File: src/rtl/addsub_arbiter.sv
// Two-requester round-robin front end for a shared combinational add/sub ALU.
// Requests are latched on accept; the ALU result is registered into a tagged response.
module addsub_arbiter #(
  parameter int WIDTH = 32,
  parameter int OPW   = 5
) (
  input  logic             clock,
  input  logic             reset_n,
  input  logic [1:0]       req_valid,
  output logic [1:0]       req_ready,
  input  logic [WIDTH-1:0] req0_a,
  input  logic [WIDTH-1:0] req0_b,
  input  logic [OPW-1:0]   req0_op,
  input  logic [WIDTH-1:0] req1_a,
  input  logic [WIDTH-1:0] req1_b,
  input  logic [OPW-1:0]   req1_op,
  output logic [WIDTH-1:0] alu_a,
  output logic [WIDTH-1:0] alu_b,
  output logic [OPW-1:0]   alu_op,
  output logic             alu_en,
  input  logic [WIDTH-1:0] alu_result,
  input  logic             alu_ovf,
  output logic             rsp_valid,
  input  logic             rsp_ready,
  output logic             rsp_id,
  output logic [WIDTH-1:0] rsp_data,
  output logic             rsp_ovf,
  output logic             rsp_err
);

  // state | meaning
  // IDLE  | arbitrate req_valid, accept one request
  // EXEC  | latched operands on the ALU, result captured at the edge
  // RESP  | response held until rsp_ready
  typedef enum logic [1:0] {
    IDLE = 2'd0,
    EXEC = 2'd1,
    RESP = 2'd2
  } stateT;

  stateT state;
  stateT stateNext;

  logic             lastGrant;
  logic             grantId;
  logic             accept;
  logic             opLegal;
  logic [WIDTH-1:0] selA;
  logic [WIDTH-1:0] selB;
  logic [OPW-1:0]   selOp;

  logic [WIDTH-1:0] latA;
  logic [WIDTH-1:0] latB;
  logic [OPW-1:0]   latOp;
  logic             latId;
  logic [WIDTH-1:0] rspData;
  logic             rspOvf;
  logic             rspErr;

  // Contention goes to whoever did not win last; lastGrant resets to 1 so req0 wins first.
  always_comb begin
    grantId = 1'b0;
    case (req_valid)
      2'b01:   grantId = 1'b0;
      2'b10:   grantId = 1'b1;
      2'b11:   grantId = ~lastGrant;
      default: grantId = 1'b0;
    endcase
  end

  assign selA    = grantId ? req1_a  : req0_a;
  assign selB    = grantId ? req1_b  : req0_b;
  assign selOp   = grantId ? req1_op : req0_op;
  assign opLegal = (selOp[OPW-1:1] == '0);

  always_ff @(posedge clock or negedge reset_n) begin
    if (!reset_n) begin
      state <= IDLE;
    end else begin
      state <= stateNext;
    end
  end

  // req_ready is also gated by reset_n so it reads 0 while reset is held.
  always_comb begin
    stateNext = state;
    accept    = 1'b0;
    req_ready = 2'b00;
    case (state)
      IDLE: begin
        if ((|req_valid) && reset_n) begin
          accept    = 1'b1;
          req_ready = grantId ? 2'b10 : 2'b01;
          stateNext = opLegal ? EXEC : RESP;
        end
      end
      EXEC: begin
        stateNext = RESP;
      end
      RESP: begin
        if (rsp_ready) begin
          stateNext = IDLE;
        end
      end
      default: begin
        stateNext = IDLE;
      end
    endcase
  end

  always_ff @(posedge clock or negedge reset_n) begin
    if (!reset_n) begin
      lastGrant <= 1'b1;
      latA      <= '0;
      latB      <= '0;
      latOp     <= '0;
      latId     <= 1'b0;
      rspData   <= '0;
      rspOvf    <= 1'b0;
      rspErr    <= 1'b0;
    end else begin
      if (accept) begin
        latA      <= selA;
        latB      <= selB;
        latOp     <= selOp;
        latId     <= grantId;
        lastGrant <= grantId;
        if (!opLegal) begin
          rspData <= '0;
          rspOvf  <= 1'b0;
          rspErr  <= 1'b1;
        end
      end
      if (state == EXEC) begin
        rspData <= alu_result;
        rspOvf  <= alu_ovf;
        rspErr  <= 1'b0;
      end
    end
  end

  assign alu_a     = latA;
  assign alu_b     = latB;
  assign alu_op    = latOp;
  assign alu_en    = (state == EXEC);
  assign rsp_valid = (state == RESP);
  assign rsp_id    = latId;
  assign rsp_data  = rspData;
  assign rsp_ovf   = rspOvf;
  assign rsp_err   = rspErr;

endmodule
File: config.mk
export PLATFORM = ihp-sg13g2
export DESIGN_NAME = addsub_arbiter
export DESIGN_NICKNAME = d
export VERILOG_FILES = /design/src/rtl/addsub_arbiter.sv
export SDC_FILE = /design/constraint.sdc
export NUM_CORES = 1
export LEC_CHECK = 0
export BUFFER_PORTS_ARGS = -buffer_cell sg13g2_buf_2
export CAP_MARGIN = 5
export CELL_PAD_IN_SITES_DETAIL_PLACEMENT = 1
export CELL_PAD_IN_SITES_GLOBAL_PLACEMENT = 1
export CORE_AREA = 22 22 182 185
export DETAILED_ROUTE_END_ITERATION = 10
export DIE_AREA = 0 0 204 207
export PLACE_DENSITY_LB_ADDON = 0.1
export SLEW_MARGIN = 40
export SYNTH_ARGS = -nofsm -noshare
export SYNTH_HDL_FRONTEND = slang
export SYNTH_SLANG_ARGS = --single-unit
File: constraint.sdc
create_clock -name clock -period 1.04 [get_ports clock]
set_input_delay 0 -clock clock [delete_from_list [all_inputs] [get_ports clock]]
set_output_delay 0 -clock clock [all_outputs]
set_load 0.01 [all_outputs]
# Yosys cells after proc, flatten, opt, wreduce, memory -nomap -nowiden
# Cells that the tools add are included.
# totals
inputBits	176
out_inout_bits	108
register_bits	107
# op_classes
muxes	22
n_eq_ne	7
n_bitwise	1
reduce_logical	7
# op_table
op	n
2-to-1 mux 32 bit	5
2-to-1 mux 2 bit	6
2-to-1 mux 1 bit	8
equality test 2 bit (second input constant)	3
one-hot mux 2 bit (3 select lines)	1
2-to-1 mux 5 bit	1
zero test 4 bit	1
!= test 2 bit (second input constant)	2
AND reduction 2 bit	2
equality test 2 x 1 -> 1 bit (second input constant)	1
zero test 2 bit	1
!= test 2 x 1 -> 1 bit (second input constant)	1
one-hot mux 1 bit (2 select lines)	1
nonzero test 2 bit	1
OR reduction 2 bit	1
logical AND 1 bit	1
inverter 1 bit	1

# Logic depth before layout (Yosys ltp)
# Gate-level depths: netlist (run 1).
# logic_depth
ltp_word	7
mapped_depth	7
depth_no_buf	4

# Least setup slack after synthesis (run 1)
# Ideal clock, no wire load.
# synth_path
path_type	flip-flop to flip-flop
startpoint	register lastGrant
endpoint	register latA[0], in the netlist alu_a[0]
slack_ps	128
arrival_ps	790
synth_period_minus_slack_ps	912
setup_time_ps	122
stages_incl_launch_ff	7
n_path_buf	2
path_cell_list	dfrbpq_1 -> nand2b_2 -> nand2_2 -> buf_8 -> buf_4 -> mux2_1 -> mux2_1
# synth_via
elab_chain_len	3
# synth_lines
item	line_no	text
start, declared	44	logic lastGrant;
start signal, assigned	127	lastGrant <= grantId;
inverter 1 bit	66	2'b11: grantId = ~lastGrant;
one-hot mux 1 bit (2 select lines)	63	case (req_valid)
2-to-1 mux 32 bit	71	assign selA = grantId ? req1_a : req0_a;
end signal, assigned	123	latA <= selA;
end, declared	52	logic [WIDTH-1:0] latA;
# Every way passes these cells.
# A chain may end at the register's enable or synchronous reset.

# Final worst setup path (run 1)
# layout_path
startpoint	register state[0]
endpoint	register latA[10], in the netlist alu_a[10]
# layout_via
elab_chain_len	2
# layout_lines
item	line_no	text
start, declared	41	stateT state;
start signal, assigned	80	state <= stateNext;
zero test 2 bit	89	case (state)
2-to-1 mux 1 bit	89	
# Every way passes these cells.

==> results of run 1 <==
[per-layer routing]
layer | global-route usage | up-vias | part of all wire
Metal4 | 0.000320 | 0 | 0.015
Metal1 | - | 2524 | -
Metal5 | 0 | - | 0
Metal3 | 0.151 | 75 | 0.42
Metal2 | 0.261 | 2406 | 0.57
[state kept, by name, summed over array words and instances (netlist names)]
signal,cells
alu_b,32
rsp_id,1
alu_op,5
state,2
rsp_err,1
rsp_data,32
rsp_ovf,1
lastGrant,1
alu_a,32
[worst paths after layout]
path / from / cells after the start / end / slack, ns
worst min register to register: lastGrant / 2 / lastGrant / 0.30
min in group asynchronous: reset_n / 2 / rsp_data[30] / 0.04
max in group asynchronous: reset_n / 4 / alu_a[14] / 0.43
worst max register to register: state[0] / 8 / alu_a[10] / -0.12
worst min-delay path: req0_b[14] / 3 / alu_b[14] / 0.01
worst max-delay path: state[0] / 8 / alu_a[10] / -0.12
[synth_stat cells, types with 2 or more instances]
library cell	count	area, um^2
sg13g2_or4_1	2	29.0
sg13g2_mux2_1	137	2490
sg13g2_inv_1	2	10.9
sg13g2_dfrbpq_1	107	5240
sg13g2_a21o_1	3	38.1
sg13g2_nor4_2	2	43.5
sg13g2_dlygate4sd1_1	3	43.5
sg13g2_a21oi_2	30	435
sg13g2_nand2_1	67	486
sg13g2_a21oi_1	6	54.4
sg13g2_buf_8	10	236
sg13g2_buf_16	3	136
sg13g2_buf_4	9	131
sg13g2_buf_1	2	14.5
[cell type report]
class | instances | share of cell area
sequential | 107 | 0.321
multi-input combinational | 259 | 0.228
clock inverter | 5 | 0.00167
timing repair buffer | 531 | 0.401
inverter | 4 | 0.00178
clock buffer | 17 | 0.0459
[per-stage QoR]
stage | power, uW | setup WS, ns | hold slack, ns | cells
after global placement | 9750 | 0.0295 | 0.171 | 720
after floorplan | 8420 | 0.128 | 0.0970 | 397
after detailed placement | 9810 | -0.517 | 0.177 | 723
final | 13900 | -0.117 | 0.0117 | 923
after global routing | 14400 | -0.180 | 0.00280 | 923
after CTS | 13800 | -0.114 | -0.0162 | 902
[tightest hold or removal path: stages]
cell	delay, ns
sg13g2_buf_2	0.05
sg13g2_mux2_1	0.10
sg13g2_mux2_1	0.09
[power breakdown]
part           internal (uW)  total, uW  switching, uW
sequential              6770       7120            341
clock                   2320       3500           1190
combinational           2040       3300           1260
[logic make-up (layout without fill, tap and decap cells)]
family | after synthesis | count (layout)
DFF | 107 | 107
and+or+nand+nor | 81 | 81
AOI/OAI and AO/OA | 40 | 40
muxes | 138 | 138
buffers and inverters | 31 | 557
[timing repair]
item                                    CTS  global route
pin swaps                                 1             6
endpoints found under the setup margin   42           104
gates resized for setup                  30            29
setup buffers                             6            11
hold buffers                            151            10
endpoints found under the hold margin    99            10
==> insert_results.sql, run 1 <==
INSERT INTO impl_metrics (metric_group, metric, value, unit) VALUES
('outcome', 'outcome', 'complete, but fails checks', ''),
('outcome', 'violations', 'fanout limit, setup timing', ''),
('route', 'routed_wl', '32.4', 'mm'),
('floorplan', 'die_area', '42200', 'um^2'),
('route', 'drc_errors', '0', ''),
('sta', 'number_of_max_fanout_violations_in_the_final_report', '1', ''),
('route', 'wl_metal2', '18.3', 'mm'),
('floorplan', 'floorplan.tapcells', '0', ''),
('route', 'number_of_drc_markers_after_the_initial_detailed_route_iteration', '204', ''),
('final_layout', 'nNetsFinal', '1096', ''),
('worst_setup_path', 'slowest_stage', 'sg13g2_dfrbpq_2', ''),
('route', 'wire_per_inst', '35.1', 'um'),
('worst_setup_path', 'worstPathCellList', 'nor4_2 > buf_8 > buf_1 > buf_8 > buf_16 > buf_16 > buf_8 > mux2_1', ''),
('sta', 'tightest_slew', '0.246', 'ns'),
('power', 'ir_worst_vdd', '38900', 'uV'),
('placed_design', 'io_buffer_count', '283', ''),
('global_route', 'overflow', '0', ''),
('route', 'first_pass_iters', '4', ''),
('logic_synthesis', 'dominant_combinational_cell_family_by_area_after_synthesis', 'multiplexers', ''),
('cts', 'htreeDepth', '4', ''),
('floorplan', 'die_y', '207', 'um'),
('sta', 'totalNegativeSetupSlack', '-4.40', 'ns'),
('worst_setup_path', 'critPathTopFamily', 'buffers and inverters', ''),
('logic_synthesis', 'yosys_register_bits', '107', ''),
('floorplan', 'die_w', '204', 'um'),
('final_layout', 'final_layout_size_suffix_gt1_frac', '0.421', ''),
('logic_synthesis', 'area_fraction_in_compound_gates_after_synthesis', '0.0563', ''),
('cts', 'clockBufferDepth', '2', ''),
('min_path', 'min-delay-path-class', 'input port to flip-flop', ''),
('cts', 'cts_tree', 'built', ''),
('power', 'leakage', '0.662', 'uW'),
('placed_design', 'gp_congestion', '0.615', ''),
('worst_setup_path', 'cp-start-kind', 'flip-flop', ''),
('worst_setup_path', 'timing.critical_path.mode_cell', 'sg13g2_buf_8', ''),
('worst_setup_path', 'timing.critical_path.required', '1.22', 'ns'),
('worst_setup_path', 'critical_path_buf_inv_count', '6', ''),
('global_route', 'grt_first_pass_wirelength', '46.0', 'mm'),
('floorplan', 'placement_rows', '42', ''),
('cts', 'clock_sink_count', '107', ''),
('cts', 'ctsRootBufferMaster', 'sg13g2_buf_8', ''),
('logic_synthesis', 'ys_types', '28', ''),
('worst_setup_path', 'critical_path.max_fanout', '7', ''),
('sta', 'setup_violations', '67', ''),
('worst_setup_path', 'critical_path_arrival', '1.34', 'ns'),
('route', 'detail_routed_via_count_per_cell', '5.42', ''),
('global_route', 'antenna_found_initial', '0', ''),
('route', 'detailroute.wirelength.metal4', '490', 'um'),
('global_route', 'first_global_vias', '5584', ''),
('cts', 'cts_buffers', '17', ''),
('sta', 'max_freq', '864', 'MHz'),
('cts', 'clock_latency', '0.30', 'ns'),
('logic_synthesis', 'post_synth_and_or_nand_nor_area_fraction', '0.0696', ''),
('final_layout', 'commonest_non_fill_non_tap_cell_in_the_layout', 'sg13g2_buf_2', ''),
('logic_synthesis', 'synth_xor_xnor_area_share', '0', ''),
('logic_synthesis', 'synthesis.area_per_instance', '24.0', 'um^2'),
('worst_setup_path', 'worst-setup-path-type', 'flip-flop to flip-flop', ''),
('logic_synthesis', 'post_syn_nets', '573', ''),
('sta', 'finClkSkew', '0.00408', 'ns'),
('final_layout', 'area_occupied_by_multi_input_gates', '3720', 'um^2'),
('route', 'drt.antenna.violating_nets', '0', ''),
('sta', 'fin_ws', '-0.117', 'ns'),
('logic_synthesis', 'yosysWarnings', '1', ''),
('worst_setup_path', 'critical-path-max-stage-delay', '0.19', 'ns'),
('route', 'dr_total_vias', '5005', ''),
('final_layout', 'filler_cell_count', '1455', ''),
('job', 'cap_violations', '0', ''),
('final_layout', 'fin_area', '16300', 'um^2'),
('placed_design', 'dp_hpwl', '22.1', 'mm'),
('cts', 'cts.reportedPaths.clkPinSlew', '0.03', 'ns'),
('final_layout', 'most_frequent_cells_in_the_layout', '297 x sg13g2_buf_2, 161 x sg13g2_dlygate4sd3_1, 137 x sg13g2_mux2_1', ''),
('final_layout', 'area_growth_syn_to_layout', '71.1', '%');
(Power assumes the default switching activity.)
==> inputs of run 2 (changes only) <==
--- a/config.mk
+++ b/config.mk
@@ -5,6 +5,7 @@
 export SDC_FILE = /design/constraint.sdc
 export NUM_CORES = 1
 export LEC_CHECK = 0
+export ABC_AREA = 0
 export BUFFER_PORTS_ARGS = -buffer_cell sg13g2_buf_2
 export CAP_MARGIN = 5
 export CELL_PAD_IN_SITES_DETAIL_PLACEMENT = 1
@@ -13,6 +14,7 @@
 export DETAILED_ROUTE_END_ITERATION = 10
 export DIE_AREA = 0 0 204 207
 export PLACE_DENSITY_LB_ADDON = 0.1
+export REMOVE_ABC_BUFFERS = 1
 export SLEW_MARGIN = 40
 export SYNTH_ARGS = -nofsm -noshare
 export SYNTH_HDL_FRONTEND = slang
==> run 2 against run 1 <==
The flow still finishes with violations (fanout limit, setup timing). Non-clock buffer count grew 2. Clock skew grew 0.0022 ns. Fmax grew 5.8%. Final cell count grew 0.22%. Hold slack lost 0.0077 ns. Via count is essentially flat. Combinational power grew 1%. Critical path depth shrank 2. Design area shrank 0.24%. Register-to-register slack gained 0.06 ns. Sequential share of layout area grew 0.079 points. Largest power group unchanged.
==> insert_results.sql, run 2 (synthesis results as in run 1) <==
INSERT INTO impl_metrics (metric_group, metric, value, unit) VALUES
('sta', 'number_of_max_fanout_violations_in_the_final_report', '1', ''),
('worst_setup_path', 'crit_path_end', 'alu_a[26]', ''),
('cts', 'clock_sink_count', '107', ''),
('final_layout', 'filler_cell_count', '1463', ''),
('min_path', 'min-delay-path-class', 'input port to flip-flop', ''),
('sta', 'slew_viol_final', '0', ''),
('sta', 'holdWs', '0.00402', 'ns'),
('route', 'detail_routed_via_count_per_cell', '5.42', ''),
('sta', 'finalCritPeriodShare', '1.05', ''),
('final_layout', 'final_layout_size_suffix_gt1_frac', '0.434', ''),
('global_route', 'grt_busiest_layer', 'Metal2', ''),
('final_layout', 'area_occupied_by_multi_input_gates', '3740', 'um^2'),
('sta', 'fin_ws', '-0.0533', 'ns'),
('floorplan', 'io_pins', '284', ''),
('sta', 'finClkSkew', '0.00631', 'ns'),
('min_path', 'worst_hold_path.num_cells', '3', ''),
('worst_setup_path', 'cp-start-kind', 'flip-flop', ''),
('outcome', 'violations', 'fanout limit, setup timing', ''),
('sta', 'setup_violations', '30', ''),
('global_route', 'antenna_found_initial', '0', ''),
('route', 'drc_errors', '0', ''),
('job', 'cap_violations', '0', ''),
('worst_setup_path', 'setup.worst_path.end_class', 'flip-flop', ''),
('sta', 'worst_slew_margin_rel', '0.899', ''),
('sta', 'period_minus_slack', '1.09', 'ns'),
('cts', 'clock_latency', '0.30', 'ns'),
('floorplan', 'die_area', '42200', 'um^2'),
('floorplan', 'die_y', '207', 'um'),
('sta', 'tightest_slew', '0.253', 'ns'),
('global_route', 'grt_first_pass_wirelength', '46.8', 'mm'),
('floorplan', 'floorplan.initialDensity', '0.376', ''),
('route', 'dr_total_vias', '5010', ''),
('worst_setup_path', 'ff2ff_setup_slack', '-0.05', 'ns'),
('final_layout', 'most_frequent_cells_in_the_layout', '298 x sg13g2_buf_2, 152 x sg13g2_dlygate4sd3_1, 137 x sg13g2_mux2_1', ''),
('final_layout', 'nNetsFinal', '1098', ''),
('worst_setup_path', 'regToRegEndpoint', 'alu_a[26]', ''),
('sta', 'max_freq', '915', 'MHz'),
('final_layout', 'layout.core_utilization', '0.641', ''),
('power', 'leakage', '0.661', 'uW'),
('outcome', 'outcome', 'complete, but fails checks', ''),
('power', 'ir_worst_vdd', '9520', 'uV'),
('worst_setup_path', 'worst-r2r-cell-count', '6', ''),
('cts', 'cts.reportedPaths.clkPinSlew', '0.03', 'ns'),
('route', 'drt.antenna.violating_nets', '0', ''),
('worst_setup_path', 'timing.critical_path.required', '1.22', 'ns'),
('min_path', 'min_from', 'req0_b[4]', ''),
('final_layout', 'seq_area', '5250', 'um^2'),
('global_route', 'grt_start_max_net_pins', '17', ''),
('route', 'routed_wl', '33.0', 'mm'),
('final_layout', 'n_antenna_cell', '0', ''),
('placed_design', 'gp_congestion', '0.620', ''),
('global_route', 'groute.layer.metal3.usage', '0.157', ''),
('worst_setup_path', 'worst-setup-path-type', 'flip-flop to flip-flop', ''),
('worst_setup_path', 'timing.rr.start', 'state[0]', ''),
('floorplan', 'die_w', '204', 'um'),
('final_layout', 'fin_area', '16300', 'um^2'),
('global_route', 'overflow', '0', ''),
('worst_setup_path', 'critical_path.max_fanout', '8', ''),
('route', 'number_of_drc_markers_after_the_initial_detailed_route_iteration', '182', ''),
('final_layout', 'area_growth_syn_to_layout', '70.7', '%'),
('worst_setup_path', 'startpoint', 'state[0]', ''),
('cts', 'clockBufferDepth', '2', ''),
('route', 'detailroute.wirelength.metal3', '14.3', 'mm'),
('placed_design', 'dp_worst_setup_slack', '-0.120', 'ns'),
('route', 'detailroute.wirelength.metal4', '341', 'um'),
('route', 'wire_per_inst', '35.7', 'um'),
('final_layout', 'commonest_non_fill_non_tap_cell_in_the_layout', 'sg13g2_buf_2', ''),
('global_route', 'gr_layer_usage_metal2', '0.260', ''),
('global_route', 'grt_use_total', '0.102', ''),
('placed_design', 'placed_area', '12300', 'um^2'),
('floorplan', 'core', '25400', 'um^2'),
('route', 'wl_metal2', '18.4', 'mm'),
('cts', 'cts_tree', 'built', ''),
('placed_design', 'io_buffer_count', '283', ''),
('sta', 'unrepaired_setup_endpoints_after_global_routing', 'true', ''),
('cts', 'ctsRootBufferMaster', 'sg13g2_buf_8', ''),
('cts', 'htreeDepth', '4', ''),
('sta', 'timing.final.hold_violations', '0', ''),
('placed_design', 'dp_hpwl', '22.8', 'mm'),
('route', 'first_pass_iters', '4', ''),
('power', 'p_per_area', '858', 'nW/um^2'),
('floorplan', 'placement_rows', '42', ''),
('cts', 'cts_buffers', '17', ''),
('global_route', 'groute.layer.metal4.usage', '0.00235', ''),
('worst_setup_path', 'critical_path_arrival', '1.27', 'ns'),
('floorplan', 'floorplan.tapcells', '0', ''),
('global_route', 'first_global_vias', '5701', '');
## run 2: changes by cell type in the layout (fill, tap and decap cells not counted), sizes merged
| cell | previous run | this run |
|---|---|---|
| dlygate4sd3 | 161 | 152 |
| buf | 387 | 398 |
## run 2: power by group
part,switching [uW],total (uW),internal (uW)
Sequential,353,7130,6770
Combinational,1300,3340,2040
Clock,1180,3500,2320
Total,2840,14000,11100
## run 2: final cells by class
| cell class | instances | share of cell area |
|---|---|---|
| timing repair buffer | 533 | 0.399 |
| sequential | 107 | 0.322 |
| multi-input combinational | 259 | 0.230 |
| clock buffer | 17 | 0.0460 |
| inverter | 4 | 0.00189 |
| clock inverter | 5 | 0.00167 |
## run 2: worst min-delay path by stage
stage	to	slack (ns)
after floorplan	alu_a[0]	0.1
after global placement	rsp_ovf	0.17
final	alu_b[4]	0.004
after CTS	alu_b[4]	-0.006
after global routing	alu_b[17]	0.0009
after detailed placement	rsp_ovf	0.18
## run 2: critical path, stage by stage, from the launching register on
cell,delay [ns]
sg13g2_dfrbpq_2,0.19
sg13g2_nor4_2,0.21
sg13g2_buf_4,0.16
sg13g2_buf_1,0.09
sg13g2_buf_8,0.09
sg13g2_buf_8,0.09
sg13g2_mux2_1,0.16
## run 2: timing repair
| item | CTS | global route |
|---|---|---|
| endpoints found under the setup margin | 69 | 99 |
| pin swaps | 4 | 2 |
| setup buffers | 11 | 21 |
| hold buffers | 152 | 0 |
| gates resized for setup | 32 | 36 |
| hold endpoints to repair | 98 | 0 |
## run 2: metal layers
metal	part of all wire	vias to the layer above
Metal1	-	2526
Metal4	0.010	0
Metal5	0	-
Metal2	0.56	2446
Metal3	0.43	38
## run 2: metrics by stage
step	TNS [ns]	std cells	total power, uW
global route	-3.39	925	14500
global placement	-0.494	723	9750
floorplan	-225.90	370	8400
finish	-0.850	925	14000
CTS	-0.101	907	13800
detailed placement	-3.42	723	9790
==> inputs of run 3 (changes only) <==
--- a/config.mk
+++ b/config.mk
@@ -6,7 +6,7 @@
 export NUM_CORES = 1
 export LEC_CHECK = 0
 export ABC_AREA = 0
-export BUFFER_PORTS_ARGS = -buffer_cell sg13g2_buf_2
+export BUFFER_PORTS_ARGS = -buffer_cell sg13g2_buf_4
 export CAP_MARGIN = 5
 export CELL_PAD_IN_SITES_DETAIL_PLACEMENT = 1
 export CELL_PAD_IN_SITES_GLOBAL_PLACEMENT = 1
==> run 3 against run 2 <==
The flow still finishes with violations (fanout limit, setup timing). Clock power hardly changed. Global-route usage is 0.24 points higher. First-iteration DRC count is 26% higher. Sequential share of layout area is 2.3 points lower. Fmax is 4.6% higher. Worst setup slack better by 0.048 ns. Wire length is 2.8% higher. Core utilization is 4.9 points higher. Die area stayed put.
==> insert_results.sql, run 3 (synthesis results as in run 1) <==
INSERT INTO impl_metrics (metric_group, metric, value, unit) VALUES
('placed_design', 'dp_hpwl', '23.3', 'mm'),
('sta', 'period_minus_slack', '1.04', 'ns'),
('sta', 'worst_slew_margin_rel', '0.899', ''),
('route', 'wire_per_inst', '37.5', 'um'),
('route', 'drc_errors', '0', ''),
('sta', 'max_freq', '957', 'MHz'),
('sta', 'tightest_slew', '0.254', 'ns'),
('power', 'leakage', '0.620', 'uW'),
('worst_setup_path', 'timing.critical_path.required', '1.21', 'ns'),
('cts', 'clockBufferDepth', '2', ''),
('sta', 'finalCritPeriodShare', '1.00', ''),
('cts', 'cts.reportedPaths.clkPinSlew', '0.03', 'ns'),
('sta', 'finClkSkew', '0.0140', 'ns'),
('min_path', 'min-delay-path-class', 'input port to flip-flop', ''),
('global_route', 'grt_use_total', '0.104', ''),
('global_route', 'antenna_found_initial', '0', ''),
('outcome', 'violations', 'fanout limit, setup timing', ''),
('worst_setup_path', 'worst-setup-path-type', 'flip-flop to flip-flop', ''),
('sta', 'number_of_max_fanout_violations_in_the_final_report', '1', ''),
('cts', 'cts_buffers', '17', ''),
('final_layout', 'commonest_non_fill_non_tap_cell_in_the_layout', 'sg13g2_buf_4', ''),
('route', 'routed_wl', '33.9', 'mm'),
('cts', 'cts_tree', 'built', ''),
('floorplan', 'placement_rows', '42', ''),
('sta', 'timing.final.hold_violations', '0', ''),
('final_layout', 'most_frequent_cells_in_the_layout', '283 x sg13g2_buf_4, 137 x sg13g2_mux2_1, 134 x sg13g2_dlygate4sd3_1', ''),
('power', 'ir_worst_vdd', '15000', 'uV'),
('worst_setup_path', 'cp-start-kind', 'flip-flop', ''),
('floorplan', 'floorplan.initialDensity', '0.376', ''),
('floorplan', 'floorplan.tapcells', '0', ''),
('global_route', 'first_global_vias', '5615', ''),
('final_layout', 'final_layout_size_suffix_gt1_frac', '0.432', ''),
('route', 'number_of_drc_markers_after_the_initial_detailed_route_iteration', '230', ''),
('sta', 'setup_violations', '1', ''),
('floorplan', 'io_pins', '284', ''),
('route', 'drt.antenna.violating_nets', '0', ''),
('job', 'cap_violations', '0', ''),
('sta', 'holdWs', '0.00971', 'ns'),
('route', 'first_pass_iters', '4', ''),
('placed_design', 'gp_congestion', '0.628', ''),
('sta', 'unrepaired_setup_endpoints_after_global_routing', 'true', ''),
('route', 'dr_total_vias', '4954', ''),
('cts', 'clock_sink_count', '107', ''),
('route', 'detail_routed_via_count_per_cell', '5.47', ''),
('worst_setup_path', 'setup.worst_path.end_class', 'flip-flop', ''),
('final_layout', 'filler_cell_count', '1359', ''),
('global_route', 'overflow', '0', ''),
('final_layout', 'n_antenna_cell', '0', ''),
('cts', 'htreeDepth', '4', ''),
('cts', 'clock_latency', '0.31', 'ns'),
('global_route', 'grt_first_pass_wirelength', '47.6', 'mm'),
('power', 'p_per_area', '832', 'nW/um^2'),
('floorplan', 'die_w', '204', 'um'),
('sta', 'fin_ws', '-0.00496', 'ns'),
('sta', 'slew_viol_final', '0', ''),
('floorplan', 'die_area', '42200', 'um^2'),
('placed_design', 'dp_worst_setup_slack', '-0.109', 'ns'),
('worst_setup_path', 'critical_path.max_fanout', '8', ''),
('final_layout', 'area_growth_syn_to_layout', '83.6', '%'),
('outcome', 'outcome', 'complete, but fails checks', ''),
('floorplan', 'core', '25400', 'um^2'),
('cts', 'ctsRootBufferMaster', 'sg13g2_buf_8', ''),
('global_route', 'grt_start_max_net_pins', '17', ''),
('floorplan', 'die_y', '207', 'um'),
('final_layout', 'nNetsFinal', '1079', ''),
('worst_setup_path', 'critical_path_arrival', '1.22', 'ns'),
('placed_design', 'io_buffer_count', '283', '');
==> run 3: changes by cell type in the layout (fill, tap and decap cells not counted), sizes merged <==
cell         before  now
dlygate4sd3     152  134
buf             398  397
==> run 3: worst paths after layout <==
| kind | start | depth (start not counted) | slack [ns] | endpoint |
|---|---|---|---|---|
| max | lastGrant | 7 | -0.005 | alu_a[3] |
| min reg2reg | rsp_data[31] | 2 | 0.31 | rsp_data[31] |
| min | req0_b[0] | 3 | 0.01 | alu_b[0] |
| max in group asynchronous | reset_n | 5 | 0.21 | alu_b[20] |
| max reg2reg | lastGrant | 7 | -0.005 | alu_a[3] |
| min in group asynchronous | reset_n | 3 | 0.26 | alu_b[21] |
==> run 3: area by class of cell <==
cell class / count / area (um^2) / area share
clock buffers: 17 / 749 / 0.0428
clock inverters: 5 / 27.2 / 0.00155
inverters: 4 / 29.0 / 0.00166
multi-input cells: 259 / 3720 / 0.212
flip-flops and latches: 107 / 5240 / 0.299
repair buffers: 514 / 7750 / 0.442
==> run 3: worst max-delay path: stages (launching register included) <==
cell and delay, ns:
sg13g2_dfrbpq_1 0.17, sg13g2_nand2b_2 0.12, sg13g2_nand2_2 0.05, sg13g2_buf_8 0.09, sg13g2_buf_2 0.10, sg13g2_buf_8 0.09
sg13g2_mux2_1 0.16, sg13g2_mux2_1 0.13
==> run 3: stage by stage <==
stage / std cells / total power, uW / cell area (um^2) / util / TNS [ns]
global placement: 725 / 10300 / 13800 / 0.544 / -2.74
global route: 906 / 15100 / 17500 / 0.690 / -3.27
detailed placement: 725 / 10400 / 13800 / 0.544 / -4.82
finish: 906 / 14600 / 17500 / 0.690 / -0.00496
CTS: 888 / 14400 / 17100 / 0.673 / -0.279
floorplan: 370 / 8400 / 8980 / - / -225.90
==> run 3: power breakdown <==
group / total [uW] / switching [uW] / internal, uW
combinational: 3880 / 1340 / 2540
clock: 3510 / 1200 / 2320
sequential: 7170 / 399 / 6780
==> run 3: what timing repair did <==
| action | in CTS | in global routing |
|---|---|---|
| setup buffers | 9 | 17 |
| pin swaps | 3 | 4 |
| setup endpoints to repair | 83 | 97 |
| hold buffers | 132 | 2 |
| hold endpoints to repair | 85 | 1 |
| gates resized for setup | 39 | 35 |
| cloned | 0 | 0 |
==> run 3: per-layer routing <==
| metal | share of wire | wire length [um] | up-vias | global-route usage |
|---|---|---|---|---|
| Metal5 | 0 | 0 | - | 0 |
| Metal2 | 0.56 | 19000 | 2405 | 0.267 |
| Metal1 | - | - | 2495 | - |
| Metal4 | 0.019 | 630 | 0 | 0.00458 |
| Metal3 | 0.42 | 14300 | 54 | 0.158 |
